The PDK used here is IHP SG13G2 with a modified .lib file: the timing, capacitance and power values were changed, while the .lef, .gds and wire RC files are unchanged. All results below are for the modified .lib, and differ from what the original PDK gives.

### config.mk
export PLATFORM = ihp-sg13g2
export DESIGN_NAME = motor_drive_ctrl
export DESIGN_NICKNAME = d
export VERILOG_FILES = /design/src/rtl/motor_pkg.sv /design/src/rtl/motor_drive_ctrl_pwm_gen.sv /design/src/rtl/motor_drive_ctrl.sv
export SDC_FILE = /design/constraint.sdc
export NUM_CORES = 1
export LEC_CHECK = 0
export ABC_AREA = 1
export BUFFER_PORTS_ARGS = -buffer_cell sg13g2_buf_4
export CAP_MARGIN = 20
export CORE_ASPECT_RATIO = 0.8
export CORE_MARGIN = 17
export CORE_UTILIZATION = 55
export CTS_CLUSTER_DIAMETER = 30
export DETAILED_ROUTE_END_ITERATION = 10
export LIB_FILES = /design/modified/sg13g2_stdcell_typ_1p20V_25C.lib
export PLACE_DENSITY = 0.78
export SLEW_MARGIN = 20
export SYNTH_ARGS = -nofsm -noshare
export SYNTH_HDL_FRONTEND = slang
export SYNTH_HIERARCHICAL = 1
export SYNTH_SLANG_ARGS = --single-unit
### constraint.sdc
create_clock -name clkin -period 2.45 [get_ports clkin]
set_input_delay 0.1225 -clock clkin [delete_from_list [all_inputs] [get_ports clkin]]
set_output_delay 0.1225 -clock clkin [all_outputs]
set_load 0.01 [all_outputs]
### src/rtl/motor_pkg.sv
// Shared definitions for the motor drive path: direction codes from the
// navigation FSM, drive state encoding and H-bridge polarity codes.
package motor_pkg;

  localparam logic [4:0] DIR_FORWARD  = 5'b00001;
  localparam logic [4:0] DIR_IDLE     = 5'b00010;
  localparam logic [4:0] DIR_BACKWARD = 5'b00100;
  localparam logic [4:0] DIR_LEFT     = 5'b01000;
  localparam logic [4:0] DIR_RIGHT    = 5'b10000;

  localparam logic [1:0] ST_STOP     = 2'd0;
  localparam logic [1:0] ST_DEADTIME = 2'd1;
  localparam logic [1:0] ST_RAMP     = 2'd2;
  localparam logic [1:0] ST_RUN      = 2'd3;

  localparam logic [1:0] POL_OFF = 2'b00;
  localparam logic [1:0] POL_FWD = 2'b10;
  localparam logic [1:0] POL_REV = 2'b01;

  typedef struct packed {
    logic [1:0] left;
    logic [1:0] right;
  } bridge_pol_t;

  function automatic logic is_one_hot(input logic [4:0] code);
    return (code != 5'b0) && ((code & (code - 5'd1)) == 5'b0);
  endfunction

  // Anything the navigation FSM sends that is not a clean one-hot code is parked as IDLE.
  function automatic logic [4:0] sanitize_dir(input logic [4:0] code);
    return is_one_hot(code) ? code : DIR_IDLE;
  endfunction

  function automatic bridge_pol_t decode_pol(input logic [4:0] code);
    bridge_pol_t pol;
    pol.left  = POL_OFF;
    pol.right = POL_OFF;
    case (code)
      DIR_FORWARD:  begin pol.left = POL_FWD; pol.right = POL_FWD; end
      DIR_BACKWARD: begin pol.left = POL_REV; pol.right = POL_REV; end
      DIR_LEFT:     begin pol.left = POL_REV; pol.right = POL_FWD; end
      DIR_RIGHT:    begin pol.left = POL_FWD; pol.right = POL_REV; end
      default:      ;
    endcase
    return pol;
  endfunction

endpackage

### src/rtl/motor_drive_ctrl_pwm_gen.sv
// Shared PWM generator: prescaled free-running counter compared against the
// current duty, with a registered enable output for both bridges.
module pwm_gen #(
  parameter int PWM_BITS     = 8,
  parameter int PWM_PRESCALE = 4
) (
  input  logic                clkin,
  input  logic                reset_n,
  input  logic                active,
  input  logic [PWM_BITS-1:0] duty,
  output logic                pwm_out
);

  localparam int PRE_W = (PWM_PRESCALE > 1) ? $clog2(PWM_PRESCALE) : 1;
  localparam logic [PRE_W-1:0] PRE_LAST = PRE_W'(PWM_PRESCALE - 1);

  logic [PRE_W-1:0]    pre_cnt_q, pre_cnt_d;
  logic [PWM_BITS-1:0] pwm_cnt_q, pwm_cnt_d;
  logic                pwm_out_q, pwm_out_d;

  always_comb begin
    pre_cnt_d = pre_cnt_q + PRE_W'(1);
    pwm_cnt_d = pwm_cnt_q;
    if (pre_cnt_q == PRE_LAST) begin
      pre_cnt_d = '0;
      pwm_cnt_d = pwm_cnt_q + PWM_BITS'(1);
    end
    // Strict less-than keeps duty 0 fully off and full-scale one tick short of always-on.
    pwm_out_d = active && (pwm_cnt_q < duty);
  end

  always_ff @(posedge clkin) begin
    if (!reset_n) begin
      pre_cnt_q <= '0;
      pwm_cnt_q <= '0;
      pwm_out_q <= 1'b0;
    end else begin
      pre_cnt_q <= pre_cnt_d;
      pwm_cnt_q <= pwm_cnt_d;
      pwm_out_q <= pwm_out_d;
    end
  end

  assign pwm_out = pwm_out_q;

endmodule

### src/rtl/motor_drive_ctrl.sv
// Dual H-bridge drive controller: decodes the navigation direction, sequences
// polarity changes through a bridge-off dead-time and a soft-start duty ramp.
module motor_drive_ctrl
  import motor_pkg::*;
#(
  parameter int PWM_BITS      = 8,
  parameter int PWM_PRESCALE  = 4,
  parameter int DEADTIME_CYC  = 1000,
  parameter int RAMP_STEP_CYC = 256
) (
  input  logic                clkin,
  input  logic                reset_n,
  input  logic                enable,
  input  logic [4:0]          direction,
  input  logic [PWM_BITS-1:0] duty_max,
  output logic                ain1,
  output logic                ain2,
  output logic                bin1,
  output logic                bin2,
  output logic                pwma,
  output logic                pwmb,
  output logic                busy,
  output logic                fault
);

  localparam int DEAD_W = $clog2(DEADTIME_CYC + 1);
  localparam int RAMP_W = $clog2(RAMP_STEP_CYC + 1);
  localparam logic [DEAD_W-1:0] DEAD_LAST = DEAD_W'(DEADTIME_CYC - 1);
  localparam logic [RAMP_W-1:0] RAMP_LAST = RAMP_W'(RAMP_STEP_CYC - 1);

  logic [4:0]          dir_q, dir_d;
  logic [PWM_BITS-1:0] duty_max_q, duty_max_d;
  logic                enable_q, enable_d;
  logic                fault_q, fault_d;

  logic [1:0]          state_q, state_d;
  logic [DEAD_W-1:0]   dead_cnt_q, dead_cnt_d;
  logic [RAMP_W-1:0]   ramp_cnt_q, ramp_cnt_d;
  logic [PWM_BITS-1:0] duty_cur_q, duty_cur_d;
  bridge_pol_t         drive_pol_q, drive_pol_d;
  bridge_pol_t         pins_q, pins_d;

  logic [4:0]          req;
  logic                req_idle;
  bridge_pol_t         req_pol;
  logic [PWM_BITS-1:0] target;
  logic                pol_change;
  logic                engaged;
  logic                pwm_out;

  always_comb begin
    dir_d      = direction;
    duty_max_d = duty_max;
    enable_d   = enable;
    fault_d    = !is_one_hot(direction);
  end

  always_comb begin
    req      = sanitize_dir(dir_q);
    req_idle = (req == DIR_IDLE);
    req_pol  = decode_pol(req);
    target   = '0;
    if (req == DIR_FORWARD || req == DIR_BACKWARD) begin
      target = duty_max_q;
    end else if (req == DIR_LEFT || req == DIR_RIGHT) begin
      target = duty_max_q >> 1;
    end
    pol_change = (req_pol != drive_pol_q);
  end

  always_comb begin
    state_d     = state_q;
    dead_cnt_d  = dead_cnt_q;
    ramp_cnt_d  = ramp_cnt_q;
    duty_cur_d  = duty_cur_q;
    drive_pol_d = drive_pol_q;

    if (!enable_q) begin
      state_d     = ST_STOP;
      dead_cnt_d  = '0;
      ramp_cnt_d  = '0;
      duty_cur_d  = '0;
      drive_pol_d = '0;
    end else begin
      case (state_q)
        ST_STOP: begin
          dead_cnt_d = '0;
          ramp_cnt_d = '0;
          duty_cur_d = '0;
          if (!req_idle) begin
            state_d = ST_DEADTIME;
          end
        end

        // The dead-time runs its full length; the request is only consulted at the end.
        ST_DEADTIME: begin
          duty_cur_d = '0;
          if (dead_cnt_q == DEAD_LAST) begin
            dead_cnt_d = '0;
            if (req_idle) begin
              state_d = ST_STOP;
            end else begin
              state_d     = ST_RAMP;
              drive_pol_d = req_pol;
              ramp_cnt_d  = '0;
            end
          end else begin
            dead_cnt_d = dead_cnt_q + DEAD_W'(1);
          end
        end

        ST_RAMP: begin
          if (req_idle || pol_change) begin
            state_d    = ST_DEADTIME;
            dead_cnt_d = '0;
            ramp_cnt_d = '0;
            duty_cur_d = '0;
          end else if (duty_cur_q >= target) begin
            state_d    = ST_RUN;
            duty_cur_d = target;
            ramp_cnt_d = '0;
          end else if (ramp_cnt_q == RAMP_LAST) begin
            ramp_cnt_d = '0;
            duty_cur_d = duty_cur_q + PWM_BITS'(1);
          end else begin
            ramp_cnt_d = ramp_cnt_q + RAMP_W'(1);
          end
        end

        ST_RUN: begin
          if (req_idle || pol_change) begin
            state_d    = ST_DEADTIME;
            dead_cnt_d = '0;
            ramp_cnt_d = '0;
            duty_cur_d = '0;
          end else if (target > duty_cur_q) begin
            state_d    = ST_RAMP;
            ramp_cnt_d = '0;
          end else begin
            duty_cur_d = target;
          end
        end

        default: begin
          state_d = ST_STOP;
        end
      endcase
    end
  end

  // Pins follow the registered state, so they drop one edge after the FSM leaves RAMP/RUN.
  always_comb begin
    engaged = (state_q == ST_RAMP) || (state_q == ST_RUN);
    pins_d  = engaged ? drive_pol_q : '0;
  end

  always_ff @(posedge clkin) begin
    if (!reset_n) begin
      dir_q       <= '0;
      duty_max_q  <= '0;
      enable_q    <= 1'b0;
      fault_q     <= 1'b0;
      state_q     <= ST_STOP;
      dead_cnt_q  <= '0;
      ramp_cnt_q  <= '0;
      duty_cur_q  <= '0;
      drive_pol_q <= '0;
      pins_q      <= '0;
    end else begin
      dir_q       <= dir_d;
      duty_max_q  <= duty_max_d;
      enable_q    <= enable_d;
      fault_q     <= fault_d;
      state_q     <= state_d;
      dead_cnt_q  <= dead_cnt_d;
      ramp_cnt_q  <= ramp_cnt_d;
      duty_cur_q  <= duty_cur_d;
      drive_pol_q <= drive_pol_d;
      pins_q      <= pins_d;
    end
  end

  pwm_gen #(
    .PWM_BITS     (PWM_BITS),
    .PWM_PRESCALE (PWM_PRESCALE)
  ) u_pwm_gen (
    .clkin   (clkin),
    .reset_n (reset_n),
    .active  (engaged),
    .duty    (duty_cur_q),
    .pwm_out (pwm_out)
  );

  assign ain1  = pins_q.left[1];
  assign ain2  = pins_q.left[0];
  assign bin1  = pins_q.right[1];
  assign bin2  = pins_q.right[0];
  assign pwma  = pwm_out;
  assign pwmb  = pwm_out;
  assign busy  = (state_q == ST_DEADTIME) || (state_q == ST_RAMP);
  assign fault = fault_q;

endmodule

### ihp-sg13g2_excerpts/config.mk
# From ihp-sg13g2/config.mk (excerpt)
# The design's config.mk overrides what is set with ?=.
export DONT_USE_CELLS += \
sg13g2_lgcp_1 \
sg13g2_sighold \
sg13g2_slgcp_1 \
sg13g2_dfrbp_2
export CORE_MARGIN ?= 17.5
export PLACE_DENSITY ?= 0.65
export MIN_ROUTING_LAYER    ?= Metal2
export MAX_ROUTING_LAYER    ?= Metal5
### ihp-sg13g2_excerpts/tech.lef
# From ihp-sg13g2/lef/sg13g2_tech.lef (excerpt)
LAYER Metal2
  TYPE ROUTING ;
  DIRECTION VERTICAL ;
  PITCH 0.48 ;
  WIDTH 0.20 ;
END Metal2
LAYER Metal3
  TYPE ROUTING ;
  DIRECTION HORIZONTAL ;
  PITCH 0.42 ;
  WIDTH 0.20 ;
END Metal3
LAYER Metal4
  TYPE ROUTING ;
  DIRECTION VERTICAL ;
  PITCH 0.48 ;
  WIDTH 0.20 ;
END Metal4
LAYER Metal5
  TYPE ROUTING ;
  DIRECTION HORIZONTAL ;
  PITCH 0.42 ;
  WIDTH 0.20 ;
END Metal5
# From ihp-sg13g2/lef/sg13g2_stdcell.lef (excerpt)
SITE CoreSite
  CLASS CORE ;
  SIZE 0.48 BY 3.78 ;
END CoreSite
### ihp-sg13g2_excerpts/setRC.tcl
# From ihp-sg13g2/setRC.tcl (excerpt)
# Resistance in kohm and capacitance in pF, per um of wire. Final timing uses extracted values instead.
set_layer_rc -layer Metal2 -resistance 2.53519E-03 -capacitance 1.69121E-04
set_layer_rc -layer Metal3 -resistance 1.54329E-03 -capacitance 1.82832E-04
set_layer_rc -layer Metal4 -resistance 6.31424E-04 -capacitance 1.66454E-04
set_layer_rc -layer Metal5 -resistance 6.84051E-04 -capacitance 8.57431E-05
set_wire_rc -signal -resistance 2.07259E-03 -capacitance 1.73072E-04
set_wire_rc -clock -resistance 2.48603E-03 -capacitance 1.44812E-04
### ihp-sg13g2_excerpts/modified/cells.lib
/* modified .lib (not the original values) */
/* Excerpt of the modified library that the flow read. Cells: for some kinds of gate, the type with
   the most total area after synthesis of the first run. It also covers part of the worst setup path
   after synthesis of the first run. Delay tables are given for some arcs of that path, cut to the
   rows and columns near its slews and loads. Further tables are examples, with their first few
   index points only. Other cells, attributes and tables are omitted. */
/* /design/modified/sg13g2_stdcell_typ_1p20V_25C.lib (modified) */
library (sg13g2_stdcell_typ_1p20V_25C) {
  delay_model : table_lookup;
  capacitive_load_unit (1,pf);
  leakage_power_unit : "1pW";
  time_unit : "1ns";
  voltage_unit : "1V";
  nom_voltage : 1.2;
  power_lut_template (POWER_7x7ds1) {
    variable_1 : input_transition_time;
    variable_2 : total_output_net_capacitance;
  }
  lu_table_template (TIMING_DELAY_7x7ds1) {
    variable_1 : input_net_transition;
    variable_2 : total_output_net_capacitance;
  }
  power_lut_template (passive_POWER_7x1ds1) {
    variable_1 : input_transition_time;
  }
  cell (sg13g2_a22oi_1) {
    area : 10.8486;
    cell_leakage_power : 55.546;
    pin (Y) {
      direction : "output";
      function : "!((A1*A2)+(B1*B2))";
      timing () {
        related_pin : "A1";
        timing_sense : negative_unate;
        timing_type : combinational;
        cell_rise (TIMING_DELAY_7x7ds1) {
          index_1 ("0.0186, 0.0966");
          index_2 ("0.001, 0.0234");
          values ( \
            "0.089765, 0.308013", \
            "0.136166, 0.363301" \
          );
        }
      }
    }
    pin (A1) {
      direction : "input";
      capacitance : 0.00418987;
      rise_capacitance : 0.00415877;
      fall_capacitance : 0.00422098;
    }
    pin (A2) {
      direction : "input";
      capacitance : 0.00417918;
      rise_capacitance : 0.00424853;
      fall_capacitance : 0.00410985;
    }
    pin (B1) {
      direction : "input";
      capacitance : 0.00410112;
      rise_capacitance : 0.00428632;
      fall_capacitance : 0.00391595;
    }
    pin (B2) {
      direction : "input";
      capacitance : 0.00407078;
      rise_capacitance : 0.00415637;
      fall_capacitance : 0.0039852;
    }
  }
  cell (sg13g2_and2_1) {
    area : 9.072;
    cell_leakage_power : 68.805;
    pin (X) {
      direction : "output";
      function : "(A*B)";
      timing () {
        related_pin : "A";
        timing_sense : positive_unate;
        timing_type : combinational;
        cell_rise (TIMING_DELAY_7x7ds1) {
          index_1 ("0.0186, 0.0966, 0.174");
          index_2 ("0.001, 0.0234");
          values ( \
            "0.078894, 0.160748", \
            "0.1172, 0.200212", \
            "0.142337, 0.226332" \
          );
        }
      }
    }
    pin (A) {
      direction : "input";
      capacitance : 0.00345788;
      rise_capacitance : 0.00346034;
      fall_capacitance : 0.00345541;
    }
    pin (B) {
      direction : "input";
      capacitance : 0.00344912;
      rise_capacitance : 0.00352172;
      fall_capacitance : 0.00337653;
    }
  }
  cell (sg13g2_buf_4) {
    area : 14.5152;
    pin (X) {
      direction : "output";
      function : "A";
      timing () {
        related_pin : "A";
        timing_sense : positive_unate;
        timing_type : combinational;
        cell_fall (TIMING_DELAY_7x7ds1) {
          index_1 ("0.0186, 0.0966");
          index_2 ("0.001, 0.0936, 0.156");
          values ( \
            "0.0892958, 0.181104, 0.231744", \
            "0.142778, 0.236029, 0.286894" \
          );
        }
      }
    }
    pin (A) {
      direction : "input";
      capacitance : 0.00436854;
      rise_capacitance : 0.00455386;
      fall_capacitance : 0.00418323;
    }
  }
  cell (sg13g2_buf_8) {
    area : 23.5872;
    cell_leakage_power : 491.81;
    pin (X) {
      direction : "output";
      function : "A";
    }
    pin (A) {
      direction : "input";
      capacitance : 0.0101076;
      rise_capacitance : 0.0102764;
      fall_capacitance : 0.00993881;
    }
  }
  cell (sg13g2_dfrbpq_1) {
    area : 48.9888;
    cell_leakage_power : 331.835;
    pin (Q) {
      direction : "output";
      function : "IQ";
      timing () {
        related_pin : "CLK";
        timing_sense : non_unate;
        timing_type : rising_edge;
        cell_fall (TIMING_DELAY_7x7ds1) {
          index_1 ("0.0186, 0.0966");
          index_2 ("0.039, 0.0648");
          values ( \
            "0.402156, 0.496417", \
            "0.464645, 0.558857" \
          );
        }
      }
    }
    pin (CLK) {
      direction : "input";
      capacitance : 0.00382216;
      rise_capacitance : 0.0040977;
      fall_capacitance : 0.00350069;
      internal_power () {
        rise_power (passive_POWER_7x1ds1) {
          index_1 ("0.0186, 0.0966, 0.174");
          values ( \
            "0.0166807, 0.0160974, 0.0161372" \
          );
        }
      }
    }
    pin (D) {
      direction : "input";
      capacitance : 0.00195908;
      rise_capacitance : 0.00194515;
      fall_capacitance : 0.00197301;
    }
    pin (RESET_B) {
      direction : "input";
      capacitance : 0.00701959;
      rise_capacitance : 0.00703329;
      fall_capacitance : 0.00700816;
    }
    ff (IQ,IQN) {
      clear : "RESET_B'";
      clocked_on : "CLK";
      next_state : "D";
    }
  }
  cell (sg13g2_inv_1) {
    area : 5.4432;
    cell_leakage_power : 33.3917;
    pin (Y) {
      direction : "output";
      function : "!(A)";
      timing () {
        related_pin : "A";
        timing_sense : negative_unate;
        timing_type : combinational;
        cell_rise (TIMING_DELAY_7x7ds1) {
          index_1 ("0.0186, 0.0966");
          index_2 ("0.001, 0.0234");
          values ( \
            "0.0207703, 0.0857459", \
            "0.0402317, 0.128653" \
          );
        }
      }
    }
    pin (A) {
      direction : "input";
      capacitance : 0.00401443;
      rise_capacitance : 0.00408688;
      fall_capacitance : 0.00394199;
    }
  }
  cell (sg13g2_nand2_1) {
    area : 7.2576;
    cell_leakage_power : 34.1232;
    pin (Y) {
      direction : "output";
      function : "!(A*B)";
      timing () {
        related_pin : "A";
        timing_sense : negative_unate;
        timing_type : combinational;
        cell_rise (TIMING_DELAY_7x7ds1) {
          index_1 ("0.0966, 0.174, 0.3294");
          index_2 ("0.001, 0.0234, 0.039");
          values ( \
            "0.0445797, 0.132103, 0.177777", \
            "0.0552629, 0.166574, 0.217703", \
            "0.0686816, 0.219999, 0.284189" \
          );
        }
      }
      internal_power () {
        related_pin : "B";
        rise_power (POWER_7x7ds1) {
          index_1 ("0.0186, 0.0966");
          index_2 ("0.001, 0.0234");
          values ( \
            "0.00245523, 0.00264093", \
            "0.00226322, 0.00246959" \
          );
        }
      }
    }
    pin (A) {
      direction : "input";
      capacitance : 0.00447319;
      rise_capacitance : 0.00453784;
      fall_capacitance : 0.00440854;
    }
    pin (B) {
      direction : "input";
      capacitance : 0.00461609;
      rise_capacitance : 0.00479885;
      fall_capacitance : 0.00443331;
    }
  }
  cell (sg13g2_nor2_1) {
    area : 7.2576;
    cell_leakage_power : 32.3402;
    pin (Y) {
      direction : "output";
      function : "!(A+B)";
      internal_power () {
        related_pin : "B";
        rise_power (POWER_7x7ds1) {
          index_1 ("0.0186, 0.0966");
          index_2 ("0.001, 0.0234, 0.039");
          values ( \
            "0.0021685, 0.0025741, 0.00257653", \
            "0.00208752, 0.0023282, 0.00236268" \
          );
        }
      }
    }
    pin (A) {
      direction : "input";
      capacitance : 0.00352719;
      rise_capacitance : 0.00349413;
      fall_capacitance : 0.00356025;
    }
    pin (B) {
      direction : "input";
      capacitance : 0.00338611;
      rise_capacitance : 0.00347161;
      fall_capacitance : 0.00330059;
    }
  }
  cell (sg13g2_nor3_2) {
    area : 16.3296;
    pin (Y) {
      direction : "output";
      function : "!(A+B+C)";
      timing () {
        related_pin : "C";
        timing_sense : negative_unate;
        timing_type : combinational;
        cell_rise (TIMING_DELAY_7x7ds1) {
          index_1 ("0.0966, 0.174, 0.3294");
          index_2 ("0.001, 0.0468");
          values ( \
            "0.0681369, 0.277182", \
            "0.0821153, 0.307179", \
            "0.10132, 0.365352" \
          );
        }
      }
    }
    pin (A) {
      direction : "input";
      capacitance : 0.00668124;
      rise_capacitance : 0.00660494;
      fall_capacitance : 0.00675755;
    }
    pin (B) {
      direction : "input";
      capacitance : 0.00667209;
      rise_capacitance : 0.00667017;
      fall_capacitance : 0.00667399;
    }
    pin (C) {
      direction : "input";
      capacitance : 0.00646335;
      rise_capacitance : 0.00666205;
      fall_capacitance : 0.00626463;
    }
  }
  cell (sg13g2_o21ai_1) {
    area : 9.072;
    cell_leakage_power : 58.2544;
    pin (Y) {
      direction : "output";
      function : "!((A1+A2)*B1)";
      timing () {
        related_pin : "A2";
        timing_sense : negative_unate;
        timing_type : combinational;
        cell_rise (TIMING_DELAY_7x7ds1) {
          index_1 ("0.0186, 0.0966, 0.174");
          index_2 ("0.001, 0.0234, 0.039");
          values ( \
            "0.0918196, 0.339691, 0.508266", \
            "0.137999, 0.395627, 0.564754", \
            "0.170411, 0.450268, 0.620082" \
          );
        }
      }
    }
    pin (A1) {
      direction : "input";
      capacitance : 0.00337155;
      rise_capacitance : 0.00346418;
      fall_capacitance : 0.00327892;
    }
    pin (A2) {
      direction : "input";
      capacitance : 0.0033406;
      rise_capacitance : 0.00352754;
      fall_capacitance : 0.00315366;
    }
    pin (B1) {
      direction : "input";
      capacitance : 0.00320963;
      rise_capacitance : 0.00329962;
      fall_capacitance : 0.00311964;
    }
  }
  cell (sg13g2_or2_2) {
    area : 10.8864;
    cell_leakage_power : 58.8416;
    pin (X) {
      direction : "output";
      function : "(A+B)";
      timing () {
        related_pin : "A";
        timing_sense : positive_unate;
        timing_type : combinational;
        cell_rise (TIMING_DELAY_7x7ds1) {
          index_1 ("0.0186, 0.0966");
          index_2 ("0.001, 0.0468, 0.078");
          values ( \
            "0.0585881, 0.121605, 0.16002", \
            "0.0951474, 0.15884, 0.197241" \
          );
        }
      }
    }
    pin (A) {
      direction : "input";
      capacitance : 0.0033894;
      rise_capacitance : 0.00337323;
      fall_capacitance : 0.00340559;
    }
    pin (B) {
      direction : "input";
      capacitance : 0.00315141;
      rise_capacitance : 0.00322372;
      fall_capacitance : 0.00307908;
    }
  }
  cell (sg13g2_tiehi) {
    area : 7.2576;
    cell_leakage_power : 20.9038;
    pin (L_HI) {
      direction : "output";
      function : "1";
    }
  }
  cell (sg13g2_xnor2_1) {
    area : 14.5152;
    cell_leakage_power : 130.494;
    pin (Y) {
      direction : "output";
      function : "!(A^B)";
      timing () {
        related_pin : "B";
        timing_sense : non_unate;
        timing_type : combinational;
        cell_fall (TIMING_DELAY_7x7ds1) {
          index_1 ("0.0966, 0.174");
          index_2 ("0.001, 0.0234");
          values ( \
            "0.0709071, 0.182245", \
            "0.087489, 0.214916" \
          );
        }
      }
    }
    pin (A) {
      direction : "input";
      capacitance : 0.0081516;
      rise_capacitance : 0.00819972;
      fall_capacitance : 0.00810347;
    }
    pin (B) {
      direction : "input";
      capacitance : 0.00737805;
      rise_capacitance : 0.00740893;
      fall_capacitance : 0.00734716;
    }
  }
}
The following results are with the modified .lib, not the original.
== The excerpt's cells in the synthesized netlist of the first run ==
{| class="wikitable"
|+ Instances and area
! cell type !! count !! area (µm²)
|-
| dfrbpq_1 || 63 || 3086.3
|-
| nor2_1 || 131 || 950.7
|-
| nand2_1 || 69 || 500.8
|-
| inv_1 || 68 || 370.1
|-
| xnor2_1 || 7 || 101.6
|-
| o21ai_1 || 11 || 99.8
|-
| nor3_2 || 6 || 98.0
|-
| a22oi_1 || 9 || 97.6
|-
| buf_8 || 1 || 23.6
|-
| buf_4 || 1 || 14.5
|-
| tiehi || 2 || 14.5
|-
| or2_2 || 1 || 10.9
|-
| and2_1 || 1 || 9.1
|-
| types not in the excerpt (16) || 164 || 1596.7
|-
| all cells || 534 || 6974.2
|}

== Worst setup path after synthesis of the first run, arc by arc ==
No wires, ideal clock.

* Path kind: flip-flop to flip-flop
* Clock arrival at the launching flip-flop: 0.0000 ns

{| class="wikitable"
|+ Arcs
! cell type !! timing arc !! edge in and out !! input transition (ns) !! fanout !! output load (pF) !! cell delay (ns) !! arrival at the output (ns)
|-
| dfrbpq_1 || CLK to Q || rise to fall || 0.0000 || 4 || 0.0474 || 0.4179 || 0.4179
|-
| nor2_2 || B to Y || fall to rise || 0.2476 || 6 || 0.0260 || 0.1875 || 0.6054
|-
| nand4_1 || A to Y || rise to fall || 0.1593 || 3 || 0.0132 || 0.2105 || 0.8159
|-
| nand2_1 || A to Y || fall to rise || 0.1962 || 2 || 0.0109 || 0.1089 || 0.9248
|-
| xnor2_1 || B to Y || rise to fall || 0.0996 || 2 || 0.0106 || 0.1196 || 1.0444
|-
| inv_1 || A to Y || fall to rise || 0.0880 || 2 || 0.0090 || 0.0688 || 1.1132
|-
| nand4_1 || A to Y || rise to fall || 0.0573 || 1 || 0.0063 || 0.1153 || 1.2285
|-
| nor3_2 || C to Y || fall to rise || 0.1173 || 4 || 0.0161 || 0.1420 || 1.3706
|-
| inv_1 || A to Y || rise to fall || 0.1436 || 7 || 0.0245 || 0.1430 || 1.5135
|-
| nor2b_1 || A to Y || fall to rise || 0.1051 || 1 || 0.0092 || 0.1115 || 1.6250
|-
| nand2_2 || B to Y || rise to fall || 0.1043 || 7 || 0.0231 || 0.1163 || 1.7413
|-
| buf_4 || A to X || fall to fall || 0.0876 || 10 || 0.0418 || 0.1776 || 1.9189
|-
| o21ai_1 || A2 to Y || fall to rise || 0.0682 || 1 || 0.0035 || 0.1492 || 2.0681
|-
| nor2_1 || B to Y || rise to fall || 0.1297 || 1 || 0.0020 || 0.0508 || 2.1189
|}

* Data arrival time: 2.1189 ns
* Data required time: 2.2476 ns
* Slack: 0.1287 ns

The following results are with the modified .lib, not the original.
==> summary.txt, run 1 <==
Clock tree
  • Later-pin clock latency in the skew report: 0.54 ns
  • TritonCTS Buffers: 17
  • H-tree depth: 4
  • CTS tree: built
  • CTS sink cnt: 63
  • CTS Root Cell: buf_4
  • Clk pin slew, worst setup/hold paths: 0.06 ns
  • Clock tree buffer depth: 2

Setup path
  • Critical path arrival: 2.86 ns
  • CP endpoint kind: flip-flop
  • Maximum fanout along the worst path: 8
  • Reg2Reg Depth: 14
  • Setup Crit Path Kind: flip-flop to flip-flop
  • Levels on crit path: 14
  • CP required: 2.80 ns
  • Worst setup SP type: flip-flop
  • Worst path bufs/invs: 5
  • CP cell instances: inv_1 -> nand4_1 -> buf_1 -> nand2_1 -> xnor2_1 -> inv_1 -> nand4_1 -> nor3_2 -> inv_2 -> nor2b_2 -> nand2_2 -> buf_8 -> o21ai_1 -> nor2_1
  • CP max stage delay: 0.38 ns
  • Slowest cell on crit path: dfrbpq_1
  • CP top delay family: simple AND/OR/NAND/NOR gates

Worst hold path
  • Hold WC Path Type: input pin to flip-flop
  • Cells on Worst Hold Path: 3

Timing
  • Tcrit/Tclk final: 1.02
  • Fin Setup TNS: -0.415 ns
  • Fmax: 399 MHz
  • Hold WS: 0.341 ns
  • Clk_skew: 0.00508 ns
  • Tightest Pin Transition: 0.305 ns
  • Post-layout min period: 2.51 ns
  • RSZ-0062 raised after global routing: true
  • Max-fanout violation count: 1
  • Setup WS post-layout: -0.0551 ns
  • Fin. max-slew vios: 0
  • Slew HR: 0.878
  • Final Hold Viols: 0
  • Final setup fails: 14

Route
  • Iter 0 DRT Violations: 284
  • Vias/cell: 5.44
  • Number of routed nets with antenna violations: 0
  • Pre-Repair DR Iteration Count: 4
  • Drt wl/cell: 18.4 µm
  • Total number of vias: 3,742
  • Final wirelength: 12,700 µm
  • DRC errors left: 0

Yosys
  • Register area share after synthesis: 0.443
  • Cell taking the most area after synthesis: dfrbpq_1
  • Share of the synthesized area in the top cell type: 0.443
  • Seq cells post-synth: 63
  • Syn Inst Count: 534
  • Distinct cell type count after synthesis: 29
  • Syn Area/Cell: 13.1 µm²
  • Synthesis warning total: 4
  • Synth top area cells: dfrbpq_1, nor2_1, nand2_1
  • Ys flop type: dfrbpq_1
  • Cell Area, Synth: 0.00697 mm²

Die
  • N_taps: 0
  • CORE AREA: 0.0123 mm²
  • Die Ht: 135 µm
  • # rows: 26
  • Initial Util: 0.566
  • Die width: 160 µm
  • Die ar.: 0.0215 mm²
  • IO Count: 24

Placed design
  • Final estimated routing congestion in global placement: 0.476
  • Detailed-placement wirelength estimate: 9010 µm
  • DP Worst Slack: -0.0823 ns
  • I/O Buffers: 23

Global route
  • Gr ovfl total: 0
  • First-pass GRT wire length: 20,200 µm
  • Total GRT Usage: 0.0810
  • Largest net degree at the start of global routing: 17
  • Initial antenna violation count: 0
  • Vias in the first global route: 3,554

Final layout
  • Area of the multi-input gates: 0.00352 mm²
  • Nets: 705
  • P&R area growth vs syn: 29.0%
  • Antenna diodes: 0
  • Register area: 0.00309 mm²
  • Share of post-route cells with drive strength above 1: 0.190
  • Fill count: 583

Status
  • Outcome: complete, but fails checks
  • Violated checks: max-fanout violations, negative setup slack

Run
  • Max-Cap Viols: 0

Pwr
  • Static Leak: 120 nW
  • Pwr Density: 396 mW/mm²
  • Total power: 3.57 mW
  • Worst vdd ir: 5.17 mV
==> cells by family after synthesis <==
group	Yosys count	share of synthesized area
compound gates	30	0.0413
xor+xnor	8	0.0167
buf+inv	76	0.0679
flops	63	0.443
other cells	2	0.00208
simple gates	355	0.430
==> synthesized netlist by cell type (7+ instances only) <==
library cell  count
nor2b_1          45
nand4_1           7
dfrbpq_1         63
nor3_1           45
o21ai_1          11
nor2_2            8
a21oi_1          10
inv_1            68
nor2_1          131
nand2_1          69
nand2_2          16
xnor2_1           7
nand3_1          15
a22oi_1           9
==> path summary, 6_finish.rpt <==
path,from,end,slack (ns)
setup / recovery,dir_q[0],duty_cur_q[3],-0.06
hold / removal,duty_max[6],duty_max_q[6],0.34
setup reg to reg,dir_q[0],duty_cur_q[3],-0.06
hold reg to reg,u_pwm_gen/pwm_cnt_q[7],u_pwm_gen/pwm_cnt_q[7],0.47
==> through the flow <==
stage	area, µm²	util	instances
2_1_floorplan	7420	-	595
3_3_place_gp	7890	0.641	635
3_5_place_dp	7890	0.641	635
4_1_cts	8580	0.697	672
5_1_grt	9000	0.731	688
6_report	9000	0.731	688
==> placed cells by master, fill, tap and decap left out <==
cell type      Yosys  final
a22oi_1            9      9
inv_1             68     65
nand2_2           16     23
nor4_2             1      1
dfrbpq_1          63     59
a21oi_1           10     10
nor2b_1           45     43
nand4_1            7      7
nand2b_1           3      3
buf_8              1     29
nor2b_2            6      8
xor2_1             1      1
buf_4              1     25
inv_4              1      1
and2_1             1      1
dfrbpq_2           0      4
nor4_1             1      1
nor2_2             8     18
nor3_2             6     13
tiehi              2     63
buf_2              0      3
or2_2              1      1
inv_8              1      1
buf_1              3     25
nor3_1            45     38
dlygate4sd3_1      0     16
nand3_1           15     15
o21ai_1           11     11
inv_2              0      4
xnor2_1            7      7
nand2_1           69     62
nor2_1           131    121
==> registers in the layout, summed over array words and instances, names as in the netlist, 2 cells and up <==
signal and cells:
dead_cnt_q 10, dir_q 5, drive_pol_q 4, duty_cur_q 8
duty_max_q 8, ramp_cnt_q 9, state_q 2, u_pwm_gen/pre_cnt_q 2
u_pwm_gen/pwm_cnt_q 8
==> routing by layer <==
| layer | track usage | wire, µm | vias to the layer above |
|---|---|---|---|
| Metal5 | 0 | 37 | - |
| Metal4 | 0 | 733 | 2 |
| Metal3 | 0.115 | 4940 | 126 |
| Metal2 | 0.225 | 6970 | 1632 |
| Metal1 | - | - | 1982 |
==> tightest hold or removal path: stages <==
cell and delay (ns):
dlygate4sd3_1 0.52, buf_4 0.12, nor2b_1 0.07
==> what timing repair did <==
action | CTS | global route
endpoints found under the hold margin | 26 | 0
setup buffers | 3 | 18
pin swaps | 4 | 20
resized for setup | 3 | 51
setup endpoints to repair | 17 | 27
hold buffers | 16 | 0
==> cell type report <==
cell class / instances / share of cell area
Tie cell: 63 / 0.0508
Clock buffer: 17 / 0.0435
Sequential cell: 63 / 0.344
Inverter: 70 / 0.0452
Multi-Input combinational cell: 393 / 0.391
Timing Repair Buffer: 81 / 0.125
Clock inverter: 1 / 0.000605
==> power by group <==
| part | switching [mW] | total (mW) | internal (mW) |
|---|---|---|---|
| clock | 0.343 | 1.17 | 0.830 |
| combinational | 0.129 | 0.264 | 0.135 |
| sequential | 0.0124 | 2.13 | 2.12 |
| total | 0.484 | 3.57 | 3.08 |
(Power assumes the default switching activity.)
==> run 2: changes to the inputs <==
--- a/config.mk
+++ b/config.mk
@@ -13,6 +13,7 @@
 export CORE_UTILIZATION = 55
 export CTS_CLUSTER_DIAMETER = 30
 export DETAILED_ROUTE_END_ITERATION = 10
+export HOLD_SLACK_MARGIN = 0.12
 export LIB_FILES = /design/modified/sg13g2_stdcell_typ_1p20V_25C.lib
 export PLACE_DENSITY = 0.78
 export SLEW_MARGIN = 20
@@ -20,3 +21,4 @@
 export SYNTH_HDL_FRONTEND = slang
 export SYNTH_HIERARCHICAL = 1
 export SYNTH_SLANG_ARGS = --single-unit
+export TNS_END_PERCENT = 50
==> constraint.sdc (replaced) <==
create_clock -name clkin -period 2.45 [get_ports clkin]
set_input_delay 0.3675 -clock clkin [delete_from_list [all_inputs] [get_ports clkin]]
set_output_delay 0.3675 -clock clkin [all_outputs]
set_load 0.01 [all_outputs]
The following results are with the modified .lib, not the original.
==> summary.txt, run 2 (synthesis gave the netlist of run 1 again) <==
Status
  • Outcome: complete, but fails checks
  • Violated checks: max-fanout violations, negative setup slack

Worst hold path
  • Hold WC Path Type: flip-flop to flip-flop

Timing
  • Clk_skew: 0.00594 ns (+0.000864 ns)
  • Fin. max-slew vios: 0 (unchanged)
  • Fin Setup TNS: -0.363 ns (+0.0522 ns)
  • Tightest Pin Transition: 0.311 ns (+0.00513 ns)
  • Max-fanout violation count: 1 (unchanged)
  • Setup WS post-layout: -0.0394 ns (+0.0157 ns)
  • Post-layout min period: 2.49 ns (-0.0157 ns)
  • Final setup fails: 14 (unchanged)
  • Final Hold Viols: 0 (unchanged)
  • RSZ-0062 raised after global routing: true
  • Fmax: 402 MHz (+0.63%)
  • Slew HR: 0.876 (-0.00205)
  • Tcrit/Tclk final: 1.02 (-0.00640)

Placed design
  • Dpl cells: 635 (unchanged)
  • DP Area: 0.00789 mm² (unchanged)
  • I/O Buffers: 23 (unchanged)
  • Final estimated routing congestion in global placement: 0.476 (unchanged)
  • Detailed-placement wirelength estimate: 9010 µm (unchanged)

Pwr
  • Total power: 3.56 mW (about the same)
  • Static Leak: 120 nW (-0.12%)
  • Worst vdd ir: 5.21 mV (+0.97%)
  • Pwr Density: 397 mW/mm² (+0.14%)

Route
  • Total number of vias: 3,657 (-2.3%)
  • WL Metal2: 7270 µm (+4.3%)
  • Metal3 WL: 4880 µm (-1.3%)
  • Pre-Repair DR Iteration Count: 4 (unchanged)
  • Final wirelength: 12,700 µm (+0.21%)
  • Number of routed nets with antenna violations: 0 (unchanged)
  • Iter 0 DRT Violations: 239 (-16%)
  • DRC errors left: 0 (unchanged)
  • Vias/cell: 5.32 (-2.1%)
  • Drt wl/cell: 18.5 µm (+0.36%)
  • WL Metal4: 558 µm (-24%)

Die
  • CORE AREA: 0.0123 mm² (unchanged)
  • Die ar.: 0.0215 mm² (unchanged)
  • N_taps: 0 (unchanged)
  • # rows: 26 (unchanged)
  • Die width: 160 µm (unchanged)
  • IO Count: 24 (unchanged)
  • Die Ht: 135 µm (unchanged)
  • Initial Util: 0.566 (unchanged)

Final layout
  • Max reg flops: 10 (unchanged)
  • Share of post-route cells with drive strength above 1: 0.191 (+0.000277)
  • Largest regs: dead_cnt_q (10), ramp_cnt_q (9)
  • Antenna diodes: 0 (unchanged)
  • Final design area excluding fillers: 0.00898 mm² (-0.18%)
  • P&R area growth vs syn: 28.8%
  • Core Util, Final: 0.730 (-0.00133)
  • Nets: 704 (-0.14%)
  • Finished Layout Cells: 687 (-0.15%)
  • Biggest register: dead_cnt_q
  • Most common cell after layout, fill and taps aside: nor2_1
  • Most frequent cells in the layout: nor2_1, inv_1, tiehi

Clock tree
  • CTS sink cnt: 63 (unchanged)
  • Later-pin clock latency in the skew report: 0.54 ns (about the same)
  • Clk pin slew, worst setup/hold paths: 0.05 ns (about the same)
  • CTS tree: built
  • H-tree depth: 4 (unchanged)
  • Clock tree buffer depth: 2 (unchanged)
  • TritonCTS Buffers: 17 (unchanged)
  • CTS Root Cell: buf_4

Global route
  • First-pass GRT wire length: 20,100 µm (-0.18%)
  • Largest net degree at the start of global routing: 17 (unchanged)
  • Total GRT Usage: 0.0808 (-0.000186)
  • Initial antenna violation count: 0 (unchanged)
  • Vias in the first global route: 3,551 (-0.084%)
  • Gr ovfl total: 0 (unchanged)

Setup path
  • Maximum fanout along the worst path: 8 (unchanged)
  • Setup Crit Path Kind: flip-flop to flip-flop
  • CP required: 2.78 ns (-0.02 ns)
  • Critical path arrival: 2.82 ns (-0.04 ns)
  • CP endpoint kind: flip-flop
  • Worst setup SP type: flip-flop

Run
  • Max-Cap Viols: 0 (unchanged)
run 2: changes by cell type in the layout (fill, tap and decap cells not counted):
cell and delta:
dlygate4sd3_1 -1
run 2: per-stage QoR:
stage	setup WS, ns	hold WS (ns)
floorplan	0.129	0.431
global placement	-0.0126	0.442
detailed placement	-0.0823	0.447
CTS	0.0105	0.475
global route	-0.244	0.497
finish	-0.0394	0.474
run 2: critical path: stages, from the launching register on:
cell,delay [ns]
dfrbpq_2,0.40
nor2_2,0.18
nand4_1,0.24
buf_1,0.19
nand2_1,0.11
xnor2_1,0.16
nand3_1,0.12
nor2_1,0.13
nand2_1,0.12
nor2_1,0.09
nor2b_1,0.17
nor3_2,0.07
buf_8,0.14
nor2_1,0.06
nor2_1,0.04
nor2_1,0.06
run 2: where the power goes:
part	total, mW	internal, mW	switching (mW)
combinational	0.262	0.133	0.129
sequential	2.13	2.12	0.0123
clock	1.17	0.831	0.343
run 2: what timing repair did:
action                                  in CTS  in global routing
hold buffers                                15                  0
gates resized for setup                      3                 51
pin swaps                                    4                 18
endpoints found under the hold margin       18                  0
setup buffers                                3                 17
endpoints found under the setup margin      17                 27
run 2: layer usage:
| layer | share of wire | vias to the layer above | GRT usage |
|---|---|---|---|
| Metal5 | 0.00031 | - | 0 |
| Metal4 | 0.044 | 2 | 0 |
| Metal3 | 0.38 | 109 | 0.115 |
| Metal2 | 0.57 | 1570 | 0.224 |
| Metal1 | - | 1976 | - |
run 2: worst paths after layout:
check | from | endpoint | slack [ns] | cells past startpoint
max | dir_q[1] | ramp_cnt_q[2] | -0.04 | 15
min reg2reg | u_pwm_gen/pwm_cnt_q[7] | u_pwm_gen/pwm_cnt_q[7] | 0.47 | 2
min | u_pwm_gen/pwm_cnt_q[7] | u_pwm_gen/pwm_cnt_q[7] | 0.47 | 2
max reg2reg | dir_q[1] | ramp_cnt_q[2] | -0.04 | 15
run 2: cell type report:
| class | count | area (µm²) |
|---|---|---|
| clock buffer | 17 | 392 |
| clock inverter | 1 | 5.44 |
| fill | 587 | 3330 |
| inverter | 70 | 406 |
| multi-input combinational | 393 | 3520 |
| sequential | 63 | 3090 |
| tie | 63 | 457 |
| timing repair buffer | 80 | 1110 |
==> run 3: changes to the inputs <==
--- a/config.mk
+++ b/config.mk
@@ -15,7 +15,7 @@
 export DETAILED_ROUTE_END_ITERATION = 10
 export HOLD_SLACK_MARGIN = 0.12
 export LIB_FILES = /design/modified/sg13g2_stdcell_typ_1p20V_25C.lib
-export PLACE_DENSITY = 0.78
+export PLACE_DENSITY = 0.75
 export SLEW_MARGIN = 20
 export SYNTH_ARGS = -nofsm -noshare
 export SYNTH_HDL_FRONTEND = slang
==> constraint.sdc (replaced) <==
create_clock -name clkin -period 2.62 [get_ports clkin]
set_input_delay 0.393 -clock clkin [delete_from_list [all_inputs] [get_ports clkin]]
set_output_delay 0.393 -clock clkin [all_outputs]
set_load 0.01 [all_outputs]
The following results are with the modified .lib, not the original.
==> summary.txt, run 3 (synthesis gave the netlist of run 1 again) <==
Setup path
  • CP top delay family: simple AND/OR/NAND/NOR gates
  • Reg2Reg Setup Slack: 0.14 ns (+0.18 ns)
  • Worst reg2reg endpoint: duty_cur_q[6]
  • Setup Crit Path Kind: flip-flop to flip-flop
  • Critical path arrival: 2.82 ns (about the same)
  • CP required: 2.96 ns (+0.18 ns)
  • Levels on crit path: 13 (-2)
  • Maximum fanout along the worst path: 8 (unchanged)
  • Slowest cell on crit path: dfrbpq_2
  • Worst path bufs/invs: 3 (+1)
  • Reg2Reg Depth: 13 (-2)
  • CP endpoint kind: flip-flop
  • R2R Path Start: dir_q[1]
  • CP max stage delay: 0.40 ns (about the same)
  • Worst setup SP type: flip-flop
  • CP cell instances: nor2_2 -> nand4_1 -> nand2_1 -> xnor2_1 -> inv_1 -> nand4_1 -> nor3_2 -> inv_1 -> nor2b_1 -> nand2_2 -> buf_8 -> o21ai_1 -> nor2_1

Placed design
  • I/O Buffers: 23 (unchanged)
  • DP Area: 0.00786 mm² (-0.46%)
  • Dpl cells: 632 (-0.47%)
  • Final estimated routing congestion in global placement: 0.499 (+4.7%)
  • Detailed-placement wirelength estimate: 8880 µm (-1.5%)
  • DP Worst Slack: -0.0148 ns (+0.0676 ns)

Clock tree
  • CTS Root Cell: buf_4
  • Clk pin slew, worst setup/hold paths: 0.05 ns (about the same)
  • CTS tree: built
  • H-tree depth: 4 (unchanged)
  • CTS sink cnt: 63 (unchanged)
  • TritonCTS Buffers: 17 (unchanged)
  • Later-pin clock latency in the skew report: 0.53 ns (about the same)
  • Clock tree buffer depth: 2 (unchanged)

Final layout
  • Max reg flops: 10 (unchanged)
  • Fill count: 610 (+3.9%)
  • Most common cell after layout, fill and taps aside: nor2_1
  • Share of post-route cells with drive strength above 1: 0.146 (-0.0442)
  • Largest regs: dead_cnt_q (10), ramp_cnt_q (9)
  • P&R area growth vs syn: 24.2%
  • Nets: 693 (-1.6%)
  • Finished Layout Cells: 676 (-1.6%)
  • Final design area excluding fillers: 0.00866 mm² (-3.6%)
  • Most frequent cells in the layout: nor2_1, inv_1, nand2_1
  • Antenna diodes: 0 (unchanged)
  • Biggest register: dead_cnt_q

Global route
  • Gr ovfl total: 0 (unchanged)
  • Initial antenna violation count: 0 (unchanged)
  • Vias in the first global route: 3,523 (-0.79%)
  • Total GRT Usage: 0.0778 (-0.00302)
  • First-pass GRT wire length: 19,700 µm (-2.0%)
  • Largest net degree at the start of global routing: 17 (unchanged)

Timing
  • Fin. max-slew vios: 0 (unchanged)
  • Tcrit/Tclk final: 0.945 (-0.0707)
  • Final setup fails: 0 (-14)
  • Final Hold Viols: 0 (unchanged)
  • Setup WS post-layout: 0.143 ns (+0.183 ns)
  • Clk_skew: 0.00557 ns (-0.000374 ns)
  • RSZ-0062 raised after global routing: true
  • Fmax: 404 MHz (+0.51%)
  • Tightest Pin Transition: 0.333 ns (+0.0225 ns)
  • Post-layout min period: 2.48 ns (-0.0126 ns)
  • Max-fanout violation count: 1 (unchanged)
  • Slew HR: 0.867 (-0.00896)

Pwr
  • Flop pwr share: 0.605 (+0.008)
  • Internal power: 2.85 mW (-7.3%)
  • Part of the power in the clock network: 0.332 (+0.003)
  • Combinational fraction of design power: 0.064 (-0.010)
  • NetSw: 0.438 mW (-9.6%)
  • Pwr Density: 380 mW/mm² (-4.2%)
  • Total power: 3.29 mW (-7.6%)
  • Worst vdd ir: 10.6 mV (+100%)
  • Switching share of power: 0.133 (-0.00285)
  • Static Leak: 121 nW (+1.3%)

Die
  • Die Ht: 135 µm (unchanged)
  • IO Count: 24 (unchanged)
  • CORE AREA: 0.0123 mm² (unchanged)
  • # rows: 26 (unchanged)
  • Die ar.: 0.0215 mm² (unchanged)
  • N_taps: 0 (unchanged)
  • Initial Util: 0.566 (unchanged)
  • Die width: 160 µm (unchanged)

Route
  • Iter 0 DRT Violations: 200 (-16%)
  • Drt wl/cell: 17.4 µm (-5.8%)
  • DRC errors left: 0 (unchanged)
  • Final wirelength: 11,800 µm (-7.4%)
  • Vias/cell: 5.23 (-1.7%)
  • Pre-Repair DR Iteration Count: 4 (unchanged)
  • Total number of vias: 3,538 (-3.3%)
  • Number of routed nets with antenna violations: 0 (unchanged)

Worst hold path
  • Min-Delay Startpoint: reset_n
  • Worst Hold Endpoint: dead_cnt_q[8]
  • Hold WC Path Type: input pin to flip-flop
  • Cells on Worst Hold Path: 3 (+1)

Run
  • Max-Cap Viols: 0 (unchanged)

Status
  • Outcome: complete, but fails checks
  • Violated checks: max-fanout violations
## run 3: cell count changes in the layout (fill, tap and decap cells not counted), sizes merged
cell         change
dlygate4sd3      -1
buf             -10
## run 3: cell type report
class	count	area, µm²	share of cell area
clock inverters	1	5.44	0.000628
inverters	70	399	0.0461
repair buffers	69	896	0.103
tie cells	63	457	0.0528
clock buffers	17	392	0.0452
multi-input cells	393	3420	0.395
flip-flops and latches	63	3090	0.357
## run 3: power groups by stage
stage	clock [mW]	combinational (mW)	sequential (mW)
detailed placement	0	0.175	2.02
finish	1.09	0.210	1.99
floorplan	0	0.121	2.02
global placement	0	0.169	2.02
CTS	1.11	0.197	1.99
global route	1.16	0.227	1.99
## run 3: per-stage QoR
stage                      util  setup TNS, ns  hold WS [ns]
final                     0.704              0         0.162
after CTS                 0.691              0         0.162
after global placement    0.638              0         0.448
after detailed placement  0.638        -0.0374         0.451
after floorplan               -              0         0.431
after global routing      0.704         -0.194         0.152
## run 3: tightest hold or removal path, cell delays in order
cell	delay [ns]
buf_4	0.11
nand2_2	0.08
nor2_1	0.05
## run 3: per-layer routing
metal | track usage | wire length, µm
Metal2 | 0.209 | 6650
Metal4 | 0 | 262
Metal5 | 0 | 0
Metal3 | 0.116 | 4860
## run 3: timing repair
action / CTS / global route
hold buffers: 14 / 0
setup endpoints to repair: 8 / 23
hold endpoints to repair: 14 / 0
setup buffers: 1 / 11
gates resized for setup: 1 / 16
pin swaps: 1 / 7
## run 3: worst max path at each step
stage / startpoint / end / slack (ns)
finish: dir_q[1] / duty_cur_q[6] / 0.14
CTS: dir_q[2] / duty_cur_q[5] / 0.07
global route: dir_q[1] / duty_cur_q[6] / -0.06
detailed placement: dir_q[1] / duty_cur_q[5] / -0.01
global placement: dir_q[1] / duty_cur_q[5] / 0.08
floorplan: dir_q[1] / duty_cur_q[6] / 0.30
